[src/rtl/opentdc_event_fifo.sv]
// Timestamp FIFO between the TDC capture logic and the wishbone register bank.
// First-word-fall-through; events arriving while full are dropped and counted.
module opentdc_event_fifo #(
  parameter int unsigned DEPTH = 8,
  parameter int unsigned CW    = 32,
  parameter int unsigned FW    = 16,
  parameter int unsigned OVW   = 8
) (
  input  logic                     wb_clk_i,
  input  logic                     rst_n_i,
  input  logic                     evt_valid_i,
  input  logic [CW-1:0]            evt_coarse_i,
  input  logic [FW-1:0]            evt_fine_i,
  input  logic                     rd_i,
  input  logic                     clr_i,
  output logic                     rd_valid_o,
  output logic [CW+FW-1:0]         rd_data_o,
  output logic [$clog2(DEPTH):0]   level_o,
  output logic                     full_o,
  output logic [OVW-1:0]           ovf_cnt_o,
  output logic                     ovf_o
);

  localparam int unsigned AW = $clog2(DEPTH);
  localparam int unsigned DW = CW + FW;
  localparam logic [AW:0] DEPTH_L = (AW+1)'(DEPTH);

  logic [DW-1:0]  mem_q [DEPTH];

  logic [AW-1:0]  wr_ptr_q, wr_ptr_d;
  logic [AW-1:0]  rd_ptr_q, rd_ptr_d;
  logic [AW:0]    level_q, level_d;
  logic [OVW-1:0] ovf_cnt_q, ovf_cnt_d;
  logic           ovf_q, ovf_d;

  logic           is_full, is_empty;
  logic           pop, push, drop;
  logic [DW-1:0]  wr_data;

  always_comb begin
    is_full  = (level_q == DEPTH_L);
    is_empty = (level_q == '0);
    wr_data  = {evt_coarse_i, evt_fine_i};

    // A pop frees a slot in the same cycle, so a full FIFO still accepts a push alongside it.
    pop  = rd_i && !is_empty && !clr_i;
    push = evt_valid_i && (!is_full || pop) && !clr_i;
    drop = evt_valid_i && is_full && !pop && !clr_i;
  end

  always_comb begin
    wr_ptr_d  = wr_ptr_q;
    rd_ptr_d  = rd_ptr_q;
    level_d   = level_q;
    ovf_cnt_d = ovf_cnt_q;
    ovf_d     = ovf_q;

    if (clr_i) begin
      wr_ptr_d  = '0;
      rd_ptr_d  = '0;
      level_d   = '0;
      ovf_cnt_d = '0;
      ovf_d     = 1'b0;
    end else begin
      if (push) begin
        wr_ptr_d = wr_ptr_q + AW'(1);
      end
      if (pop) begin
        rd_ptr_d = rd_ptr_q + AW'(1);
      end
      case ({push, pop})
        2'b10:   level_d = level_q + (AW+1)'(1);
        2'b01:   level_d = level_q - (AW+1)'(1);
        default: level_d = level_q;
      endcase
      if (drop) begin
        ovf_d = 1'b1;
        if (ovf_cnt_q != '1) begin
          ovf_cnt_d = ovf_cnt_q + OVW'(1);
        end
      end
    end
  end

  always_ff @(posedge wb_clk_i) begin
    if (!rst_n_i) begin
      wr_ptr_q  <= '0;
      rd_ptr_q  <= '0;
      level_q   <= '0;
      ovf_cnt_q <= '0;
      ovf_q     <= 1'b0;
    end else begin
      wr_ptr_q  <= wr_ptr_d;
      rd_ptr_q  <= rd_ptr_d;
      level_q   <= level_d;
      ovf_cnt_q <= ovf_cnt_d;
      ovf_q     <= ovf_d;
    end
  end

  // Storage is deliberately not reset; only pointers and counters are.
  always_ff @(posedge wb_clk_i) begin
    if (rst_n_i && push) begin
      mem_q[wr_ptr_q] <= wr_data;
    end
  end

  always_comb begin
    rd_valid_o = !is_empty;
    full_o     = is_full;
    level_o    = level_q;
    ovf_cnt_o  = ovf_cnt_q;
    ovf_o      = ovf_q;
    rd_data_o  = is_empty ? '0 : mem_q[rd_ptr_q];
  end

endmodule

[config.mk]
export PLATFORM = ihp-sg13g2
export DESIGN_NAME = opentdc_event_fifo
export DESIGN_NICKNAME = d
export VERILOG_FILES = /design/src/rtl/opentdc_event_fifo.sv
export SDC_FILE = /design/constraint.sdc
export NUM_CORES = 1
export LEC_CHECK = 0
export BUFFER_PORTS_ARGS = -buffer_cell sg13g2_buf_2
export CORE_MARGIN = 20
export CORE_UTILIZATION = 40
export CTS_BUF_LIST = sg13g2_buf_8
export CTS_CLUSTER_SIZE = 5
export DETAILED_ROUTE_END_ITERATION = 6
export GPL_TIMING_DRIVEN = 0
export PLACE_DENSITY = 0.63
export SLEW_MARGIN = 15
export SYNTH_ARGS = -nofsm -noshare
export SYNTH_HDL_FRONTEND = slang
export SYNTH_SLANG_ARGS = --single-unit
export TNS_END_PERCENT = 30
[constraint.sdc]
create_clock -name wb_clk_i -period 1.9 [get_ports wb_clk_i]
set_input_delay 0.095 -clock wb_clk_i [delete_from_list [all_inputs] [get_ports wb_clk_i]]
set_output_delay 0.095 -clock wb_clk_i [all_outputs]
set_load 0.05 [all_outputs]
Yosys cells after proc, flatten, opt, wreduce, memory -nomap -nowiden
Memory sizes are Yosys's and may differ from the RTL's. A register that Yosys moved wholly into a read port is not among the register bits.
Index checks and enable logic that the tools add are counted.

word-level totals
  register bits = 19
  RAM bits = 384
  bits of input ports = 53
  memories kept = 1

operators by class
  add/subtract/negate cells = 5
  eq/ne operators = 4
  mux-type cells = 6
  bitwise logic cells = 1
  reductions and logical operators = 17

memories
  memory  words  width  read ports  clocked after memory_dff  write ports  line  RTL
  mem_q   8      48     1           1                         1            28    logic [DW-1:0] mem_q [DEPTH];

operator list
  kind                   number
  $mux W48               1
  $add A8 B1 Y8 const B  1
  $logic_and A1 B1 Y1    8
  $ne A8 B8 Y1 const B   1
  $pmux W4 S2            1
  $add A3 B1 Y3 const B  2
  $mux W3                2
  $add A4 B1 Y4 const B  1
  $eq A4 B4 Y1 const B   1
  $logic_not A1 Y1       4
  $logic_not A4 Y1       1
  $sub A4 B1 Y4 const B  1
  $eq A2 B1 Y1 const B   1
  $eq A2 B2 Y1 const B   1
  $mux W1                2
  $reduce_and A2 Y1      1
  $reduce_bool A2 Y1     1
  $reduce_or A2 Y1       1
  $logic_or A1 B1 Y1     1
  $not A1 Y1             1

Depth between registers and ports, before layout
Gate-level depths: netlist (run 1).

  depth after elaboration = 10
  mapped depth = 11
  gate-level depth less buffers = 5

Worst setup path after synthesis (run 1)
Ideal clock, no wire load.

  path type = register to register
  from = reg level_q[0], in the netlist level_o[0]
  to = mem mem_q[2][27] (netlist name)
  library setup time = 0.122 ns
  data arrival time = 1.330 ns
  required time = 1.778 ns
  setup slack = 0.448 ns
  cell stages (with the launch flop) = 11
  buffers on the path = 5
  clock period less this slack = 1.452 ns
  cell sequence = dfrbpq_1 -> buf_16 -> nor3_2 -> nand3_1 -> and2_1 -> buf_4 -> nand4_1 -> buf_8 -> buf_16 -> buf_16 -> mux2_1

on the way
  cells in the longest elaborated chain, start to end = 10
  elaborated cells on any way between the ends = 12
  classes of those cells = eq/ne (1); mux (2); reduce/logical (9)

ends and longest elaborated chain
  item                                 line  RTL
  start: declaration                   32    logic [AW:0] level_q, level_d;
  start signal: assignment             95    level_q <= level_d;
  $logic_not A4 Y1                     42    is_empty = (level_q == '0);
  $logic_not A1 Y1                     46    pop = rd_i && !is_empty && !clr_i;
  $logic_and A1 B1 Y1 (2 in series)    46
  $logic_or A1 B1 Y1 *                 47    push = evt_valid_i && (!is_full || pop) && !clr_i;
  $logic_and A1 B1 Y1 * (2 in series)  47
  $logic_and A1 B1 Y1 *                103   if (rst_n_i && push) begin
  $mux W1 *                            103
  $mux W1 (implied by the code) *      104   mem_q[wr_ptr_q] <= wr_data;
  end: declaration                     28

Every way passes the cells marked *; elsewhere a longest branch is shown, timed or not.

Final worst setup path (run 1)
  from = reg level_q[0], in the netlist level_o[0]
  to = mem mem_q[6][27] (netlist name)

The elaborated chain is that of the path after synthesis.

==> summary.md, run 1 <==
| Metric | Value |
|---|---|
| Place WS | `-0.5523 ns` |
| Drt via density | `5.704` |
| Largest net degree at the start of global routing | `17` |
| Synth top area share | `0.5648` |
| H-tree Lvls | `4` |
| DR vias | `11260` |
| Post-Route Utilization | `0.4996` |
| Clock transition at the registers of the reported paths | `around 0.030 ns` |
| Wirelength per Cell | `around 35 um` |
| Hold crit path type | `input port to flop` |
| Initial DRT Pass Iterations | `4` |
| TritonCTS Buffers | `99` |
| Slew @ Worst Pin | `about 0.42 ns` |
| Crit end category | `flop` |
| Die ar. | `roughly 110000 um2` |
| Share of post-route cells with drive strength above 1 | `0.1606` |
| Worst setup path category | `flop to flop` |
| Max-fanout violation count | `1` |
| Initial DRC count | `~440` |
| Final Non-Filler Cells | `slightly below 2000` |
| Inst Count DP | `1840` |
| Outcome | `finished, violations left` |
| Synth Instances | `1293` |
| Die X | `336.7 um` |
| Relative slew slack | `0.8334` |
| Ports | `116` |
| Area grow syn2layout | `22.31%` |
| Antenna violations before repair | `0` |
| Metal3 usage | `0.1366` |
| Clock latency on the worst-skew pair | `0.35 ns` |
| Setup TNS | `0 ns` |
| Max Cap Violations | `0` |
| Power per Cell Area | `471.2 nW/um2` |
| Total of flip-flops plus latches after synthesis | `406` |
| GR Util Metal4 | `0.0007127` |
| Cell family with most CP delay | `buffers and inverters` |
| Final #Nets | `2013` |
| Routability cong. | `a little under 0.5` |
| LEAKAGE | `3019 nW` |
| RSZ-0062 raised after global routing | `no` |
| Register area | `19900 um2` |
| Clk sinks | `406` |
| Row Count | `77` |
| CP peak stage delay | `0.21 ns` |
| Global route overflow | `0` |
| Post-synth top cells | `dfrbpq_1 (406), mux2_1 (385), mux4_1 (96)` |
| CTS tree | `built` |
| Gr usage total | `0.07919` |
| Endpoints failing setup | `0` |
| Startpoint types | `flop` |
| CP max stage cell | `dfrbpq_2` |
| Most common cell in the synthesized netlist | `dfrbpq_1` |
| Vias in the first global route | `~13000` |
| Clock skew | `0.008922 ns` |
| Endpoints failing hold | `0` |
| Failing checks | `max-fanout violations` |
| WL final | `between 60000 and 70000 um` |
| Metal2 GRT Util | `0.1838` |
| Area contributors post-synth | `dfrbpq_1 (56%), mux2_1 (20%), mux4_1 (10%)` |
| Post-synthesis sequential area ratio | `0.5648` |
| Arrival time worst endpoint | `2.03 ns` |
| Peak VDD IR | `0.01068 V` |
| ANT cells | `0` |
| Core Box Area | `86200 um2` |
| Yosys top cell by area | `dfrbpq_1` |
| Die Span Y | `about 340 um` |
| Final Cycle Share | `0.9467` |
| Final worst-path setup slack | `0.1013 ns` |
| Clock Tree Buf Depth | `3` |
| Filler instances | `4574` |
| Post-Synthesis Cell Area | `35210 um2` |
| Max Freq | `0.5559 GHz` |
| Starting Density | `0.4085` |
| Critical path required time | `2.13 ns` |
| Cell breakdown of the critical path | `buf_16 > nor3_2 > nand3_1 > and2_1 > buf_4 > nand4_1 > buf_8 > buf_16 > buf_4 > buf_16 > buf_4 > mux2_1` |
| Area of the multi-input gates | `12860 um2` |
| Top FF cell, synth | `dfrbpq_1` |
| Synth Area per Inst | `27.23 um2` |
| Routed Antenna Nets | `0` |
| Tmin final | `1.799 ns` |
| Final Max Tran Viols | `0` |
| First-pass GRT wire length | `100500 um` |
| Tap cell count | `0` |
| Yosys warnings | `1` |
| Post-DP HPWL | `50440 um` |
| Synth unique cells | `30` |
| Number of buffers and inverters on the critical path | `7` |
| Buffers on Ports | `64` |
| DRC viols | `0` |
| Busiest layer in global routing | `Metal2` |
| Worst-path fanout max | `8` |
| Root Buffer | `buf_8` |
placed cells by master, fill, tap and decap left out, drive strengths merged, types with 3 or more instances in the layout:
cell,count
o21ai,4
nand3,8
or3,3
mux4,96
nand2b,51
nor4,4
buf,411
nor2b,4
nor2,21
xnor2,7
dlygate4sd3,19
mux2,385
a21oi,52
xor2,6
nand4,6
and2,5
dfrbpq,406
inv,11
nand2,52
tiehi,406
nor3,9
per-layer routing:
layer   share of wire  routed length (um)
Metal5              0                   0
Metal3           0.47               32100
Metal4         0.0079                 539
Metal2           0.52               35670
path summary, 6_finish.rpt:
kind                        start  slack, ns      endpoint  cells past startpoint
setup reg to reg       level_o[0]       0.10  mem_q[6][27]                     12
setup / recovery       level_o[0]       0.10  mem_q[6][27]                     12
hold / removal    evt_coarse_i[2]       0.04  mem_q[7][18]                      2
hold reg to reg             ovf_o       0.29         ovf_o                      2
stage by stage:
| step | instance area [um2] | hold WS (ns) | total power [mW] |
|---|---|---|---|
| global route | 43070 | 0.0007491 | 20.84 |
| CTS | 42750 | 0.0002834 | 20.32 |
| global placement | 38730 | 0.2804 | 13.34 |
| detailed placement | 39300 | 0.2841 | 13.39 |
| floorplan | 38150 | 0.2986 | 13.13 |
| finish | 43070 | 0.04074 | 20.29 |
timing repair:
item | 4_1_cts | 5_1_grt
pin swaps | 2 | 2
gates resized for setup | 110 | 54
endpoints found under the setup margin | 245 | 157
hold endpoints to repair | 42 | 1
setup buffers | 4 | 0
hold buffers | 18 | 1
sequential cells by signal (all words and copies together), names as in the netlist, named ones only:
register	flops
level_o	4
mem_q	384
ovf_cnt_o	8
ovf_o	1
rd_ptr_q	3
wr_ptr_q	3
layout make-up:
class                   instances  share of cell area
repair buffers                165             0.04988
flip-flops and latches        406              0.4620
clock inverters                 1           0.0001264
clock buffers                 114             0.06243
plain buffers                 151             0.05721
multi-input cells             721              0.2987
inverters                      10            0.001264
tie cells                     406             0.06842
cells by family after synthesis:
group / Yosys count / share of synthesized area
other cells: 1 / 0.0002061
mux: 481 / 0.3023
flops: 406 / 0.5648
simple gates: 166 / 0.04040
buf+inv: 165 / 0.07070
compound gates: 61 / 0.01623
xor+xnor: 13 / 0.005359
power breakdown:
part	internal (mW)	switching [mW]
clock	4.38	2.54
sequential	12.1	0.139
combinational	0.578	0.538
(Power assumes the default switching activity.)
==> inputs of run 2 (changes only) <==
--- a/config.mk
+++ b/config.mk
@@ -5,6 +5,7 @@
 export SDC_FILE = /design/constraint.sdc
 export NUM_CORES = 1
 export LEC_CHECK = 0
+export ABC_AREA = 1
 export BUFFER_PORTS_ARGS = -buffer_cell sg13g2_buf_2
 export CORE_MARGIN = 20
 export CORE_UTILIZATION = 40
@@ -13,7 +14,6 @@
 export DETAILED_ROUTE_END_ITERATION = 6
 export GPL_TIMING_DRIVEN = 0
 export PLACE_DENSITY = 0.63
-export SLEW_MARGIN = 15
 export SYNTH_ARGS = -nofsm -noshare
 export SYNTH_HDL_FRONTEND = slang
 export SYNTH_SLANG_ARGS = --single-unit
==> run 2 against run 1 <==
Against the previous run: the flow still finishes with violations (max-fanout violations); utilization is 0.64 points higher; non-clock buffer count is 126 higher; largest cell class unchanged; worst hold slack worse by 0.0027 ns; critical path depth is 1 lower; combinational power is 5% higher; highest routed layer is now Metal5.
==> summary.md, run 2 <==
| Metric | Value |
|---|---|
| Buffers on Ports | `115 (+80%)` |
| Max Cap Violations | `0 (unchanged)` |
| Synth Instances | `2147 (+66%)` |
| Routability cong. | `0.4818 (-1.3%)` |
| DRC viols | `0 (unchanged)` |
| Hold_sp | `clr_i` |
| Sw frac | `0.1684 (+0.009936)` |
| ANT cells | `0 (unchanged)` |
| Worst setup path category | `flop to output pin` |
| Place WS | `-0.4785 ns (+0.07381 ns)` |
| Critical path required time | `1.80 ns (-0.33 ns)` |
| First-pass GRT wire length | `131600 um (+31%)` |
| Final Cycle Share | `0.9561 (+0.009350)` |
| Gr usage total | `0.09862 (+0.01942)` |
| Startpoint types | `flop` |
| Endpoints failing setup | `0 (unchanged)` |
| Synth Area per Inst | `17.17 um2 (-37%)` |
| Power per Cell Area | `447.7 nW/um2 (-5.0%)` |
| Worst R2R End | `mem_q[5][18]` |
| Post-Synthesis Cell Area | `36860 um2 (+4.7%)` |
| Register area | `19890 um2 (about the same)` |
| Clk sinks | `406 (unchanged)` |
| Arrival time worst endpoint | `1.72 ns (-0.31 ns)` |
| Area grow syn2layout | `24.37%` |
| Clock skew | `0.009263 ns (+0.0003407 ns)` |
| WL final | `89700 um (+31%)` |
| Tmin final | `1.817 ns (+0.01777 ns)` |
| Wirelength per Cell | `30.55 um (-12%)` |
| Top FF cell, synth | `dfrbpq_1` |
| Initial DRT Pass Iterations | `5 (+1)` |
| Post-DP HPWL | `70060 um (+39%)` |
| Failing checks | `max-fanout violations` |
| Largest net degree at the start of global routing | `17 (unchanged)` |
| Global route overflow | `0 (unchanged)` |
| LEAKAGE | `3088 nW (+2.3%)` |
| Hold WS | `0.03803 ns (-0.002703 ns)` |
| Cell family with most CP delay | `buffers and inverters` |
| Most frequent cells in the layout | `o21ai_1 (584), tiehi (406), dfrbpq_1 (403)` |
| Vias in the first global route | `17360 (+37%)` |
| Reg2reg start | `level_o[0]` |
| CP max stage cell | `dfrbpq_1` |
| Biggest register | `mem_q` |
| Antenna violations before repair | `0 (unchanged)` |
| Post-synth top cells | `o21ai_1 (584), dfrbpq_1 (406), nand2_1 (401)` |
| Die Span Y | `343.6 um (+2.0%)` |
| Worst-path fanout max | `8 (unchanged)` |
| H-tree Lvls | `4 (unchanged)` |
| Max-fanout violation count | `1 (unchanged)` |
| Endpoints failing hold | `0 (unchanged)` |
| Sequential Power Share | `0.603 (about the same)` |
| Routed Antenna Nets | `0 (unchanged)` |
| Crit path top cell by count | `buf_8` |
| Cell breakdown of the critical path | `inv_2 > buf_8 > buf_8 > buf_4 > buf_8 > buf_4 > buf_8 > a21oi_1 > a22oi_1 > a21oi_2 > buf_8` |
| Share of post-route cells with drive strength above 1 | `0.1696 (+0.009031)` |
| Post-synthesis sequential area ratio | `0.5396 (-0.02525)` |
| Max reg flops | `384 (unchanged)` |
| Comb power frac | `0.058 (+0.003)` |
| Crit end category | `output pin` |
| Most common cell in the synthesized netlist | `o21ai_1` |
| Die X | `343.6 um (+2.0%)` |
| Synth top area share | `0.5396 (-0.02525)` |
| Total of flip-flops plus latches after synthesis | `406 (unchanged)` |
| Outcome | `finished, violations left` |
| Synth unique cells | `30 (unchanged)` |
| Reg2Reg Setup Slack | `0.14 ns (+0.04 ns)` |
| Final #Nets | `2975 (+48%)` |
| Clock Tree Buf Depth | `3 (unchanged)` |
| Drt via density | `5.815 (+2.0%)` |
| Worst hold path stage count | `4 (+2)` |
| R2R cell count | `14 (+2)` |
| Core Box Area | `90590 um2 (+5.1%)` |
| RSZ-0062 raised after global routing | `yes` |
| Area of the multi-input gates | `12540 um2 (-2.5%)` |
| Row Count | `79 (+2.6%)` |
| TritonCTS Buffers | `99 (unchanged)` |
| Yosys warnings | `1 (unchanged)` |
| Hold worst-path end | `wr_ptr_q[1]` |
| Die ar. | `118000 um2 (+4.1%)` |
| Starting Density | `0.4069 (-0.001585)` |
| CP peak stage delay | `0.17 ns (-0.04 ns)` |
| Clock transition at the registers of the reported paths | `0.03 ns (about the same)` |
| P_int | `17.07 mW (about the same)` |
| Peak VDD IR | `0.01413 V (+32%)` |
| Tap cell count | `0 (unchanged)` |
| Slew @ Worst Pin | `0.2838 ns (-0.1341 ns)` |
| Relative slew slack | `0.8868 (+0.05348)` |
| DR vias | `17070 (+52%)` |
| Filler instances | `5175 (+13%)` |
| Hold crit path type | `input port to flop` |
| Final worst-path setup slack | `0.08350 ns (-0.01777 ns)` |
| Ports | `116 (unchanged)` |
| Root Buffer | `buf_8` |
| Yosys top cell by area | `dfrbpq_1` |
| Clock share of power | `0.339 (-0.002)` |
| Psw | `3.457 mW (+7.5%)` |
| Initial DRC count | `835 (+92%)` |
| Final Max Tran Viols | `0 (unchanged)` |
| Clock latency on the worst-skew pair | `0.36 ns (about the same)` |
| Max Freq | `0.5505 GHz (-0.98%)` |
| Area contributors post-synth | `dfrbpq_1 (54%), o21ai_1 (14%), nand2_1 (7.9%)` |
| CTS tree | `built` |
| Number of buffers and inverters on the critical path | `8 (+1)` |
| Most common cell after layout, fill and taps aside | `o21ai_1` |
## run 2: cell families after synthesis
kind of cell | synth area share
buffers and inverters | 0.1237
other | 0.0001969
XOR/XNOR | 0.0007876
multiplexers | 0.02363
AND/OR/NAND/NOR | 0.1145
AO/OA/AOI/OAI | 0.1976
flip-flops | 0.5396
## run 2: repair_timing
item / 4_1_cts / 5_1_grt
hold endpoints to repair: 1 / 0
resized for setup: 136 / 113
endpoints found under the setup margin: 209 / 197
hold buffers: 2 / 0
setup buffers: 0 / 1
pin swaps: 2 / 17
## run 2: final cells by class
class | count | share of cell area
tie | 406 | 0.06427
multi-input combinational | 1394 | 0.2736
clock inverter | 1 | 0.0001187
timing repair buffer | 272 | 0.06653
inverter | 173 | 0.02141
buffer | 170 | 0.08145
clock buffer | 114 | 0.05865
sequential | 406 | 0.4340
## run 2: through the flow
step,util,total power [mW],area (um2),TNS [ns],instances
after CTS,0.4998,20.50,45280,0,2936
final,0.5061,20.53,45840,0,2936
after global routing,0.5061,21.08,45840,-0.05461,2936
after detailed placement,0.4632,13.56,41960,-35.03,2821
after global placement,0.4509,13.51,40840,0,2667
after floorplan,-,13.23,39800,0,2552
## run 2: worst max path at each step
stage	from	slack, ns	endpoint	cells after the start
final	flop	0.08	rd_data_o[23]	11
after global routing	flop	-0.02	rd_data_o[28]	10
after CTS	level_o[0]	0.0004	mem_q[5][36]	14
after detailed placement	flop	-0.48	rd_data_o[41]	11
after global placement	flop	0.03	rd_data_o[22]	7
after floorplan	level_o[1]	0.31	rd_data_o[38]	8
## run 2: worst register-to-register path: stages, from the launching register on
cell and delay, ns:
dfrbpq_2 0.20, buf_16 0.08, nor3_2 0.11, nand3_1 0.16, nand2_2 0.11, inv_4 0.04, nand2_2 0.05, inv_4 0.04
nand4_1 0.06, buf_8 0.13, buf_16 0.10, buf_4 0.16, buf_16 0.11, buf_1 0.19, o21ai_1 0.10
## run 2: power by group through the flow
stage | registers [mW] | logic (mW) | clock network, mW
5_1_grt | 12.4 | 1.32 | 7.35
6_report | 12.4 | 1.18 | 6.97
3_3_place_gp | 12.5 | 1.05 | 0
3_5_place_dp | 12.5 | 1.09 | 0
4_1_cts | 12.4 | 1.13 | 6.99
2_1_floorplan | 12.4 | 0.808 | 0
## run 2: metal layers
| metal | vias up | GRT usage | wire length (um) |
|---|---|---|---|
| Metal1 | 8660 | - | - |
| Metal2 | 7967 | 0.2357 | 45840 |
| Metal3 | 442 | 0.1607 | 40020 |
| Metal4 | 4 | 0.005854 | 3768 |
| Metal5 | - | 0 | 70 |
==> inputs of run 3 (changes only) <==
--- a/config.mk
+++ b/config.mk
@@ -5,15 +5,15 @@
 export SDC_FILE = /design/constraint.sdc
 export NUM_CORES = 1
 export LEC_CHECK = 0
-export ABC_AREA = 1
 export BUFFER_PORTS_ARGS = -buffer_cell sg13g2_buf_2
-export CORE_MARGIN = 20
+export CORE_MARGIN = 17
 export CORE_UTILIZATION = 40
 export CTS_BUF_LIST = sg13g2_buf_8
 export CTS_CLUSTER_SIZE = 5
 export DETAILED_ROUTE_END_ITERATION = 6
 export GPL_TIMING_DRIVEN = 0
 export PLACE_DENSITY = 0.63
+export RECOVER_POWER = 100
 export SYNTH_ARGS = -nofsm -noshare
 export SYNTH_HDL_FRONTEND = slang
 export SYNTH_SLANG_ARGS = --single-unit
==> run 3 against run 2 <==
Against the previous run: the flow still finishes with violations (max-fanout violations); first-iteration DRC count is 50% lower; clock-buffer cell count stayed put; utilization decreased by 1.1 points; critical endpoint is now mem_q[4][35]; highest routed layer is now Metal4.
==> summary.md, run 3 (same netlist as run 1, synthesis figures left out) <==
| Metric | Value |
|---|---|
| Outcome | `finished, violations left` |
| Failing checks | `max-fanout violations` |
| Vias in the first global route | `12690 (-27%)` |
| Global route overflow | `0 (unchanged)` |
| Tap cell count | `0 (unchanged)` |
| Startpoint types | `flop` |
| WL final | `67210 um (-25%)` |
| Max-fanout violation count | `1 (unchanged)` |
| Row Count | `77 (-2.5%)` |
| Critical path required time | `2.13 ns (+0.33 ns)` |
| Gr usage total | `0.08098 (-0.01764)` |
| Endpoints failing setup | `0 (unchanged)` |
| Clock transition at the registers of the reported paths | `0.03 ns (about the same)` |
| Initial DRT Pass Iterations | `4 (-1)` |
| ANT cells | `0 (unchanged)` |
| Die Span Y | `330.7 um (-3.7%)` |
| DR vias | `11250 (-34%)` |
| Clk sinks | `406 (unchanged)` |
| Relative slew slack | `0.8614 (-0.02538)` |
| Antenna violations before repair | `0 (unchanged)` |
| Clock skew | `0.01035 ns (+0.001083 ns)` |
| Area grow syn2layout | `21.18%` |
| Die X | `330.7 um (-3.7%)` |
| Number of buffers and inverters on the critical path | `7 (-1)` |
| TritonCTS Buffers | `99 (unchanged)` |
| Ports | `116 (unchanged)` |
| Drt via density | `5.711 (-1.8%)` |
| Largest net degree at the start of global routing | `17 (unchanged)` |
| Peak VDD IR | `0.004914 V (-65%)` |
| Clock latency on the worst-skew pair | `0.35 ns (about the same)` |
| Worst setup path category | `flop to flop` |
| Arrival time worst endpoint | `2.05 ns (+0.33 ns)` |
| Cell family with most CP delay | `buffers and inverters` |
| Hold crit path type | `input port to flop` |
| Routability cong. | `0.4729 (-1.8%)` |
| Routed Antenna Nets | `0 (unchanged)` |
| Length of routed Metal4 wiring | `803 um (-79%)` |
| Power per Cell Area | `474.7 nW/um2 (+6.0%)` |
| Routed length on Metal2 | `36060 um (-21%)` |
| DP Area | `39300 um2 (-6.3%)` |
| Core Box Area | `86200 um2 (-4.8%)` |
| DRC viols | `0 (unchanged)` |
| Clock Tree Buf Depth | `3 (unchanged)` |
| Cell breakdown of the critical path | `buf_16 > nor3_2 > nand3_1 > and2_1 > buf_4 > nand3_1 > buf_8 > buf_16 > buf_4 > buf_16 > buf_2 > mux2_1` |
| DR WL Metal3 | `30350 um (-24%)` |
| Crit path top cell by count | `buf_16` |
| Tmin final | `1.821 ns (+0.004872 ns)` |
| Initial DRC count | `418 (-50%)` |
| Tot Pwr | `20.25 mW (-1.3%)` |
| Setup TNS | `0 ns (unchanged)` |
| Endpoints failing hold | `0 (unchanged)` |
| Final #Nets | `2008 (-33%)` |
| LEAKAGE | `3029 nW (-1.9%)` |
| Post-Route Utilization | `0.4950 (-0.01105)` |
| Die ar. | `109400 um2 (-7.3%)` |
| H-tree Lvls | `4 (unchanged)` |
| Wirelength per Cell | `34.14 um (+12%)` |
| Most frequent cells in the layout | `tiehi (406), dfrbpq_1 (402), mux2_1 (385)` |
| Max reg flops | `384 (unchanged)` |
| Final Cycle Share | `0.9586 (+0.002564)` |
| Root Buffer | `buf_8` |
| Max Freq | `0.5490 GHz (-0.27%)` |
| CTS tree | `built` |
| Slew @ Worst Pin | `0.3474 ns (+0.06365 ns)` |
| Biggest register | `mem_q` |
| Post-DP HPWL | `49460 um (-29%)` |
| Worst-path fanout max | `8 (unchanged)` |
| Share of post-route cells with drive strength above 1 | `0.1463 (-0.02335)` |
| Final worst-path setup slack | `0.07862 ns (-0.004872 ns)` |
| Reg2reg start | `level_o[0]` |
| Most common cell after layout, fill and taps aside | `tiehi` |
| CP max stage cell | `dfrbpq_2` |
| Hold_sp | `evt_coarse_i[26]` |
| Buffers on Ports | `64 (-44%)` |
| Starting Density | `0.4085 (+0.001585)` |
| Max Cap Violations | `0 (unchanged)` |
| Place WS | `-0.5079 ns (-0.02936 ns)` |
| Post-route cell area | `42670 um2 (-6.9%)` |
| First-pass GRT wire length | `99780 um (-24%)` |
| CP peak stage delay | `0.22 ns (+0.05 ns)` |
| Final Max Tran Viols | `0 (unchanged)` |
| CP startpoint | `level_o[0]` |
| Crit end category | `flop` |
run 3: what timing repair did:
item	4_1_cts	5_1_grt
hold endpoints to repair	20	4
setup buffers	3	1
hold buffers	11	2
pin swaps	1	3
resized for setup	107	41
endpoints found under the setup margin	202	160
run 3: power breakdown:
part	switching [mW]	total [mW]	internal, mW
Sequential	0.141	12.3	12.1
Clock	2.53	6.92	4.38
Combinational	0.527	1.08	0.554
Total	3.20	20.3	17.0
run 3: per-stage QoR:
stage | instances | hold slack [ns]
final | 1969 | 0.03921
after CTS | 1966 | 0.0007495
after global routing | 1969 | 0.00005645
after global placement | 1762 | 0.2846
after floorplan | 1698 | 0.2986
after detailed placement | 1840 | 0.2917
run 3: worst paths after layout:
path / to / slack (ns) / depth (start not counted)
max: mem_q[4][35] / 0.08 / 12
min: mem_q[5][42] / 0.04 / 2
max reg2reg: mem_q[4][35] / 0.08 / 12
min reg2reg: ovf_o / 0.29 / 2
run 3: final cells by class:
| class | count | area, um2 |
|---|---|---|
| multi-input combinational | 721 | 12850 |
| tie | 406 | 2947 |
| clock buffer | 114 | 2689 |
| timing repair buffer | 159 | 1860 |
| buffer | 152 | 2371 |
| clock inverter | 1 | 5.443 |
| fill | 4601 | 43530 |
| inverter | 10 | 54.43 |
| sequential | 406 | 19900 |
run 3: routing by layer:
layer	vias up	track usage	part of all wire
Metal1	6009	-	-
Metal3	90	0.1349	0.45
Metal2	5146	0.1943	0.54
Metal5	-	0	0
Metal4	0	0.0002714	0.012
